**src/rtl/fetch_queue_pkg.sv**
```systemverilog
// Shared constants and entry layout for the fetch-to-decode queue.
package fetch_queue_pkg;

  localparam int FQ_AW    = 16;
  localparam int FQ_DEPTH = 4;

  typedef struct packed {
    logic [FQ_AW-1:0] pc;
    logic [FQ_AW-1:0] instr;
  } fq_entry_t;

endpackage

```
**src/rtl/fetch_queue_mem.sv**
```systemverilog
// Queue storage: one synchronous write port, one asynchronous read port.
module fetch_queue_mem #(
  parameter int DEPTH = 4,
  parameter int W     = 32
) (
  input  logic                     clk,
  input  logic                     we,
  input  logic [$clog2(DEPTH)-1:0] waddr,
  input  logic [W-1:0]             wdata,
  input  logic [$clog2(DEPTH)-1:0] raddr,
  output logic [W-1:0]             rdata
);

  logic [W-1:0] mem [DEPTH];

  // Contents are never reset; pointers and count alone define validity.
  always_ff @(posedge clk) begin
    if (we) mem[waddr] <= wdata;
  end

  assign rdata = mem[raddr];

endmodule

```
**src/rtl/fetch_queue.sv**
```systemverilog
// Fetch-to-decode instruction queue with flush; inReady depends on registered occupancy only.
module fetch_queue
  import fetch_queue_pkg::*;
#(
  parameter int DEPTH = FQ_DEPTH,
  parameter int AW    = FQ_AW
) (
  input  logic                   clk,
  input  logic                   nRst,
  input  logic                   inValid,
  input  logic [AW-1:0]          inPc,
  input  logic [AW-1:0]          inInstr,
  output logic                   inReady,
  output logic                   outValid,
  output logic [AW-1:0]          outPc,
  output logic [AW-1:0]          outInstr,
  input  logic                   outReady,
  input  logic                   flush,
  output logic [$clog2(DEPTH):0] count
);

  localparam int PW = $clog2(DEPTH);
  localparam int CW = PW + 1;

  logic [PW-1:0]   wr_ptr;
  logic [PW-1:0]   rd_ptr;
  logic [2*AW-1:0] rd_data;
  logic            enq;
  logic            deq;

  // A slot freed by this cycle's dequeue is only offered next cycle.
  assign inReady  = (count < CW'(DEPTH));
  assign outValid = (count != '0);

  assign enq = inValid && inReady && !flush;
  assign deq = outValid && outReady && !flush;

  always_ff @(posedge clk or negedge nRst) begin
    if (!nRst) begin
      wr_ptr <= '0;
      rd_ptr <= '0;
      count  <= '0;
    end else if (flush) begin
      wr_ptr <= '0;
      rd_ptr <= '0;
      count  <= '0;
    end else begin
      if (enq) wr_ptr <= wr_ptr + PW'(1);
      if (deq) rd_ptr <= rd_ptr + PW'(1);
      case ({enq, deq})
        2'b10:   count <= count + CW'(1);
        2'b01:   count <= count - CW'(1);
        default: count <= count;
      endcase
    end
  end

  fetch_queue_mem #(
    .DEPTH (DEPTH),
    .W     (2 * AW)
  ) u_mem (
    .clk   (clk),
    .we    (enq),
    .waddr (wr_ptr),
    .wdata ({inPc, inInstr}),
    .raddr (rd_ptr),
    .rdata (rd_data)
  );

  assign outPc    = outValid ? rd_data[2*AW-1:AW] : '0;
  assign outInstr = outValid ? rd_data[AW-1:0]    : '0;

endmodule
```
**config.mk**
```make
export PLATFORM = ihp-sg13g2
export DESIGN_NAME = fetch_queue
export DESIGN_NICKNAME = d
export VERILOG_FILES = /design/src/rtl/fetch_queue_pkg.sv /design/src/rtl/fetch_queue_mem.sv /design/src/rtl/fetch_queue.sv
export SDC_FILE = /design/constraint.sdc
export NUM_CORES = 1
export LEC_CHECK = 0
export ABC_AREA = 1
export BUFFER_PORTS_ARGS = -buffer_cell sg13g2_buf_2
export CAP_MARGIN = 30
export CORE_ASPECT_RATIO = 2
export CORE_UTILIZATION = 58
export DETAILED_ROUTE_END_ITERATION = 16
export GPL_TIMING_DRIVEN = 0
export PLACE_DENSITY = 0.84
export SLEW_MARGIN = 0
export SYNTH_ARGS = -nofsm -noshare
export SYNTH_HDL_FRONTEND = slang
export SYNTH_SLANG_ARGS = --single-unit
```
**constraint.sdc**
```tcl
create_clock -name clk -period 1.1 [get_ports clk]
set_input_delay 0.055 -clock clk [delete_from_list [all_inputs] [get_ports clk]]
set_output_delay 0.055 -clock clk [all_outputs]
set_load 0.02 [all_outputs]
```
==> results of run 1 <==
-- synth_stat cells (all sizes together) --
library cell / instances / area share (%)
tiehi: 1 / 0.062
nand2b: 65 / 5.0
nand3: 38 / 2.9
dfrbpq: 135 / 57
inv: 75 / 3.5
nand2: 142 / 8.8
nor3: 3 / 0.29
nor2b: 3 / 0.23
a21oi: 69 / 5.4
buf: 53 / 3.7
o21ai: 164 / 13
nor2: 10 / 0.68
-- cell families after synthesis --
family | share of synthesized area [%]
simple gates | 18.0
buf+inv | 7.26
flops | 56.5
compound gates | 18.1
other cells | 0.0621
-- stage by stage --
step / instance area [µm²] / util (%) / setup TNS (ps) / setup WS [ps] / hold slack (ps)
CTS: 17900 / 91.2 / -12790 / -281 / 3.65
global placement: 13300 / 67.7 / -7500 / -188 / 241
detailed placement: 13700 / 69.6 / -45250 / -538 / 247
floorplan: 12600 / - / 0 / 4.01 / 114
-- timing repair --
action,CTS
resized for setup,274
hold endpoints to repair,139
pin swaps,51
setup buffers,40
endpoints found under the setup margin,159
hold buffers,35
==> results list, run 1 <==
- The run stopped with a tool error.
* Terminating stage of the flow: global routing (5_1_grt)
- The tool reported: "[ERROR DPL-0038] Utilization greater than 100%, impossible to legalize".
- Synthesis warning total: 1
- The count of buffers added on input and output ports is 73.
* Number of buffers on the longest clock path: 3
- The global-route repair_timing pass left the worst setup endpoint at outInstr[1].
- Part of the Yosys area used for sequential elements: 56.5%
- After the last repair the worst path ends at a primary output.
* Post-DP HPWL: 19.8 mm
- Num Clock Sinks: 135
- After technology mapping, the gate count stands at 758.
- The floorplan has 52 rows.
- Summing every instance area after synthesis gives 0.0117 mm².
- Final weighted congestion of routability-driven global placement: 0.514
* TritonCTS buffer count: 49
* Number of distinct library cells after synthesis: 19
- Counting flops and latches in the post-synthesis netlist gives 135.
- Avg Cell Area, Syn: 15.4 µm²
- Initial cell density of the core: 59.6%
- H-Tree Depth: 5
- The cell sitting at the root of the clock tree is a sg13g2_buf_8.
* Cell total after placement: 1009
- From left edge to right edge, the die measures 135 µm.
- 74 I/O pins were placed.
* Pin count of the biggest net entering global routing: 17
- DIE HEIGHT: 236 µm
==> run 2: changes to the inputs <==
Settings changed: CORE_ASPECT_RATIO 2 to default, CORE_UTILIZATION 58 to 40, PLACE_DENSITY 0.84 to default, PLACE_DENSITY_LB_ADDON from default to 0.15.
==> run 2 against run 1 <==
The flow now finishes, with violations (fanout limit, setup timing). Area after synthesis is the same. Synthesized cell count is the same.
==> results list, run 2 <==
- By instance count, the leading cell after synthesis is sg13g2_o21ai_1.
- Using the TritonRoute via totals, the vias-per-cell ratio works out to 5.59.
* Sequential cell area: 0.00662 mm²
- The synthesized design spends more area on one cell type than any other, namely sg13g2_dfrbpq_1.
* Residual antenna-violating net count after detailed routing: 0
- Area of the core: 0.0283 mm²
- Endpoint required time on the critical path: 1040 ps
* Total number of nets in the final design: 1196
- After synthesis the netlist holds a flip-flop and latch count of 135.
- Leakage component of the power: 0.767 µW
* Startpoint of the worst-slack reg-to-reg timing path: count[2]
- The die is 206 µm wide.
- Layout area overhead: 66.3%
- Highest net fanout along the worst path: 8
- Launch instance of the worst min-delay path: flush
* Reg-to-Reg End: u_mem.mem[1][26]
- Worst hold-check path type: input port to register
* Register ranked first by flip-flop count: u_mem.mem
* Clock Pin Slew Worst Setup and Hold Paths: 30 ps
- Total overflow reported by the global router: 0
* Power density relative to cell area: 1280 mW/mm²
- The initial antenna violation count was 0.
- CTS tree: done
- For the pin with the worst max-slew slack, the measured transition is 178 ps.
- Synth top area share: 56.5%
- Residual DRC: 0
- Initial cell density of the core: 41.3%
- Setup slack of the critical path after layout: -289 ps
- Number of max-fanout violations in the final report: 1
* Wire length after detailed routing: 32.8 mm
- In the final layout, the multi-input gates occupy 0.00449 mm².
- Worst slack after detailed placement: -533 ps
- Clock latency on the worst-skew pair: 370 ps
* Via count of the routed design: 6505
- The die covers 0.0424 mm².
* Setup clock skew after layout: 10.2 ps
* Number of buffers on the longest clock path: 3
* Metal2 usage in global routing: 22.0%
- Avg Cell Area, Syn: 15.4 µm²
- Measured in cells, the most critical reg-to-reg path has a length of 10.
* Number of global-route vias before repair: 6170
- Row generation in the floorplan step produced 44 rows.
- DIE HEIGHT: 206 µm
- Ratio of cells with drive above 1 in the final layout: 27.6%
- Global routing consumed, on the Metal3 layer, 14.8% of the routing resources.
- Synthesis warning total: 1
* Number of buffer cells added on primary ports: 73
- Entering global routing, the biggest net connects 17 pins.
* Max-Cap Viols: 0
* Registers with the highest flip-flop counts: u_mem.mem (128), count (3)
- After the first detailed-routing iteration, the DRC count stood at 341.
- By startpoint and endpoint, the worst setup path is classified as register to output pin.
- Counting the buffers created by CTS gives 49.
- During tapcell insertion the tool placed 0 well taps.
* Count of fill cells added during filler insertion: 1239
* Count of final setup violators: 143
- Cells after synthesis: 758
- Leaving out fill and tap cells, the most frequent cell in the layout is sg13g2_o21ai_1.
- Number of flip-flops under the largest register name: 128
* H-Tree Depth: 5
- Worst relative slew slack: 92.9%
* Netlist area before placement: 0.0117 mm²
* Data arrival time of the worst path: 1330 ps
- The first detailed-routing pass ran for 4 iterations.
* Post-DP HPWL: 19.8 mm
- Slew Viols, Final: 0
- Global routing Metal4 resource utilization: 0%
- Ranked by total cell area, the synthesized netlist is headed by sg13g2_dfrbpq_1, sg13g2_o21ai_1, sg13g2_nand2_1.
- Dominant synthesized flop cell: sg13g2_dfrbpq_1
- Global-route wire length before repair: 42.7 mm
- In this run the clock root is driven by a sg13g2_buf_8.
- Violations in the final reports: fanout limit, setup timing
- FF-to-FF setup slack: -220 ps
* Num Clock Sinks: 135
- After synthesis, the most frequently instantiated cells are sg13g2_o21ai_1, sg13g2_nand2_1, sg13g2_dfrbpq_1.
- Hold Path Cell Cnt: 3
* Post-route minimum period: 1390 ps
- After detailed routing, the average wire length per cell comes to 28.2 µm.
* Hold-critical path endpoint: rd_ptr[0]
* GRT Total Usage: 9.02%
- Final core utilization: 68.6%
- Number of diodes added for antenna fixing: 0
* Part of the Yosys area used for sequential elements: 56.5%
- Max frequency: 0.720 GHz
* Ports placed on the boundary: 74
- The worst setup path is launched from a register.
- Period utilisation layout: 126%
- Worst voltage drop across the vdd grid: 0.0141 V
- Hold timing on the final database bottoms out at a slack of 271 ps.
- Number of distinct library cells after synthesis: 19
- The final hold violation count is 0.
- Busiest grt layer: Metal2
* Unrepaired setup endpoints after global routing: true
- The worst setup path is captured at an output pin.
- Commonest cells after routing, fill and taps aside: sg13g2_o21ai_1, sg13g2_dfrbpq_1, sg13g2_tiehi
- Result of the run: finished with violations
- Final weighted congestion of routability-driven global placement: 0.475
run 2: cell counts after synthesis:
No cell type changed its count.
run 2: kinds of logic after synthesis:
logic type	after synthesis	synth area share, %
AND/OR/NAND/NOR	261	18.0
AO/OA/AOI/OAI	233	18.1
flip-flops	135	56.5
buffers and inverters	128	7.26
other	1	0.0621
run 2: area by class of cell:
class,instances,share of cell area [%]
clock inverter,7,0.196
tie,128,4.78
buffer,47,6.81
timing repair buffer,229,21.1
inverter,75,2.23
multi-input combinational,494,23.1
clock buffer,49,7.73
sequential,135,34.0
run 2: how the worst max path moves through the flow:
stage / from / endpoint / depth (start not counted)
after global placement: rd_ptr[0] / outPc[0] / 7
after floorplan: count[2] / count[2] / 12
final: rd_ptr[0] / outInstr[11] / 8
after global routing: rd_ptr[0] / outInstr[11] / 8
after detailed placement: rd_ptr[0] / outPc[6] / 9
after CTS: rd_ptr[0] / outPc[0] / 8
run 2: layer usage:
metal | vias to the layer above | wire [µm]
Metal1 | 3269 | -
Metal2 | 3000 | 17600
Metal3 | 231 | 13600
Metal4 | 5 | 1520
Metal5 | - | 60
run 2: timing repair:
action	4_1_cts	5_1_grt
resized for setup	198	202
setup buffers	21	49
endpoints found under the hold margin	140	0
pin swaps	53	39
setup endpoints to repair	154	147
hold buffers	36	0
run 2: report_power, final:
| group | internal, µW | switching [µW] |
|---|---|---|
| combinational | 4080 | 3960 |
| sequential | 9790 | 820 |
| clock | 4330 | 1870 |
run 2: worst max-delay path, stage by stage (launching register included):
cell and delay, ps:
sg13g2_dfrbpq_2 220, sg13g2_inv_4 60, sg13g2_buf_1 100, sg13g2_buf_8 100, sg13g2_buf_16 80, sg13g2_nand2b_1 40
sg13g2_nand3_1 110, sg13g2_a21oi_2 140, sg13g2_buf_8 100
run 2: metrics by stage:
step / std cells / TNS (ps) / instance area, µm² / power (µW)
6_report: 1164 / -14920 / 19500 / 24900
5_1_grt: 1164 / -29260 / 19500 / 25900
4_1_cts: 1119 / -6890 / 17000 / 23400
3_3_place_gp: 958 / -10640 / 13300 / 15500
2_1_floorplan: 885 / 0 / 12600 / 13700
3_5_place_dp: 1009 / -45900 / 13700 / 15800
Note: power is estimated with default switching activity, not from simulation.
==> run 3: changes to the inputs <==
Clock period 1.1 ns to 1.4 ns, I/O delays scaled along.
==> run 3 against run 2 <==
Hold slack lost 230 ps. Final cell count down 4.6%. Combinational power is 36% lower. Die area did not move. The flow finishes with violations (fanout limit). Count of clock-buffer cells in the layout did not move.
==> results list, run 3 (synthesis gave the netlist of run 2 again) <==
- Unrepaired setup endpoints after global routing: true
- Buffers inserted during clock tree synthesis total 49.
* Worst voltage drop across the vdd grid: 0.0273 V
- Number of buffer cells added on primary ports: 73
* Wire length after detailed routing: 27.6 mm
- After global routing the overflow that remains totals 0.
- Library cell used as clock root buffer: sg13g2_buf_8
- Setup total negative slack on the finished layout was measured at 0 ps.
- Total power for the finished layout comes to 18300 µW.
- Summed over all cells, the static leakage comes to 0.854 µW.
- Ports placed on the boundary: 74
- The final critical path takes up 97.8% of the cycle.
* Worst slack after detailed placement: -231 ps
- From bottom edge to top edge, the die measures 206 µm.
- TritonCTS built the clock tree.
- P_sw: 4700 µW
- Violation count after the first detailed-routing iteration: 253
- Slew Viols, Final: 0
- Num Clock Sinks: 135
- The core region is 0.0283 mm².
- The first global-routing pass estimated 41.8 mm of wire.
- Routed len/inst: 24.9 µm
- The worst setup path is captured at an output pin.
- Max frequency: 0.730 GHz
* Via count of the routed design: 5740
- Total number of nets in the final design: 1142
* GRT Total Usage: 8.78%
- Count of final setup violators: 0
- Register ranked first by flip-flop count: u_mem.mem
- Endpoint required time on the critical path: 1330 ps
- H-Tree Depth: 5
- The placed instances occupy a cell area of 0.0136 mm².
- The initial antenna violation count is 0.
- Net switching is 25.8% of the power.
- Pin count of the biggest net entering global routing: 17
* Final weighted congestion of routability-driven global placement: 0.491
- Commonest cells after routing, fill and taps aside: sg13g2_o21ai_1, sg13g2_nand2_1, sg13g2_dfrbpq_1
* Power density relative to cell area: 1090 mW/mm²
- Of the cells placed in the final design, the portion with a size suffix greater than 1 is 20.4%.
- Registers with the highest flip-flop counts: u_mem.mem (128), count (3)
* Post-route minimum period: 1370 ps
- The final reports fail on fanout limit.
* Overall die width: 206 µm
- The finished cells cover 0.0167 mm².
* Setup clock skew after layout: 5.94 ps
- The share of total power dissipated in the clock network is 26.6%.
- The worst path meets setup with 30.4 ps of slack.
- The share of total power dissipated in combinational logic is 28.3%.
- The first detailed-routing pass took 4 iterations.
- Number of buffers on the longest clock path: 3
* Part of the power in registers: 45.0%
- The detail route stage leaves a number of antenna-violating nets equal to 0.
- Clock latency on the worst-skew pair: 370 ps
- Actual slew at the worst max-slew pin: 238 ps
- Number of global-route vias before repair: 6083
- Initial cell density of the core: 41.3%
- Number of flip-flops under the largest register name: 128
- Measured against its own limit, the worst slew margin works out to 90.5%.
- Clock Pin Slew Worst Setup and Hold Paths: 20 ps
- The initialized floorplan defines 44 standard-cell rows.
* Most common library cell in the layout ignoring fill and taps: sg13g2_o21ai_1
- Tap insertion was completed with 0 tapcells.
- Die outline area: 0.0424 mm²
* Number of max-fanout violations in the final report: 1
- Highest net fanout along the worst path: 8
- The final hold violation count came to 0.
- Dividing the detail-routed via count by the number of cells gives 5.17.
- The critical path is of the register to output pin type.
- Internal power comes to 13500 µW.
- Data arrival time of the worst path: 1300 ps
- In the routed design, unresolved DRC markers number 0.
- Layout area overhead: 42.5%
- Max-Cap Viols: 0
* Result of the run: finished with violations
* Setup crit start kind: register
- Post-DP HPWL: 19.7 mm
- Number of diodes added for antenna fixing: 0
- The worst hold path belongs to the class input port to register.
## run 3: cell types whose count changed in the layout (fill, tap and decap cells not counted), moves of 5 or more
cell,previous run,this run
sg13g2_a21oi_1,51,56
sg13g2_a21oi_2,18,13
sg13g2_buf_1,44,32
sg13g2_buf_16,76,22
sg13g2_buf_2,91,112
sg13g2_buf_8,69,58
sg13g2_nand2_1,102,142
sg13g2_nand2_2,40,0
## run 3: worst paths after layout
path | startpoint | to | slack, ps | cells after the start
max | rd_ptr[0] | outPc[6] | 30 | 8
min | outReady | rd_ptr[1] | 50 | 4
max reg2reg | count[2] | u_mem.mem[1][21] | 80 | 10
min reg2reg | u_mem.mem[0][12] | u_mem.mem[0][12] | 280 | 2
max in group asynchronous | nRst | wr_ptr[1] | 1050 | 2
min in group asynchronous | nRst | count[2] | 320 | 2
## run 3: stage by stage
stage,hold WS (ps),cells,utilization [%]
6_report,45.6,1110,58.8
5_1_grt,27.8,1110,58.8
4_1_cts,23.3,1105,57.4
3_5_place_dp,265,1009,48.2
3_3_place_gp,272,958,46.9
2_1_floorplan,129,885,-
## run 3: cell type report
class | instances | area (µm²)
clock inverter | 7 | 38.1
timing repair buffer | 170 | 2290
inverter | 75 | 423
multi-input combinational | 494 | 4300
clock buffer | 49 | 1500
fill | 1536 | 11700
tie | 128 | 929
buffer | 52 | 570
sequential | 135 | 6620
## run 3: power groups by stage
stage / logic, µW / clock network [µW] / registers [µW]
final: 5170 / 4860 / 8220
after global routing: 5690 / 5100 / 8340
after CTS: 4770 / 4890 / 8220
after detailed placement: 4170 / 0 / 8240
after global placement: 3980 / 0 / 8210
after floorplan: 2670 / 0 / 8120
## run 3: per-layer routing
metal	routed length [µm]	track usage, %	vias to the layer above
Metal5	26	0	-
Metal4	403	0.189	2
Metal3	12500	14.7	62
Metal2	14700	20.9	2525
Metal1	-	-	3151
## run 3: critical path, stage by stage, from the launching register on
cell,delay (ps)
sg13g2_dfrbpq_2,220
sg13g2_inv_4,60
sg13g2_buf_8,80
sg13g2_buf_16,80
sg13g2_buf_16,70
sg13g2_buf_16,70
sg13g2_o21ai_1,120
sg13g2_a21oi_1,110
sg13g2_buf_2,110
## run 3: repair_timing
item,4_1_cts,5_1_grt
hold endpoints to repair,140,0
endpoints found under the setup margin,103,128
setup buffers,5,5
pin swaps,7,47
hold buffers,36,0
resized for setup,86,56
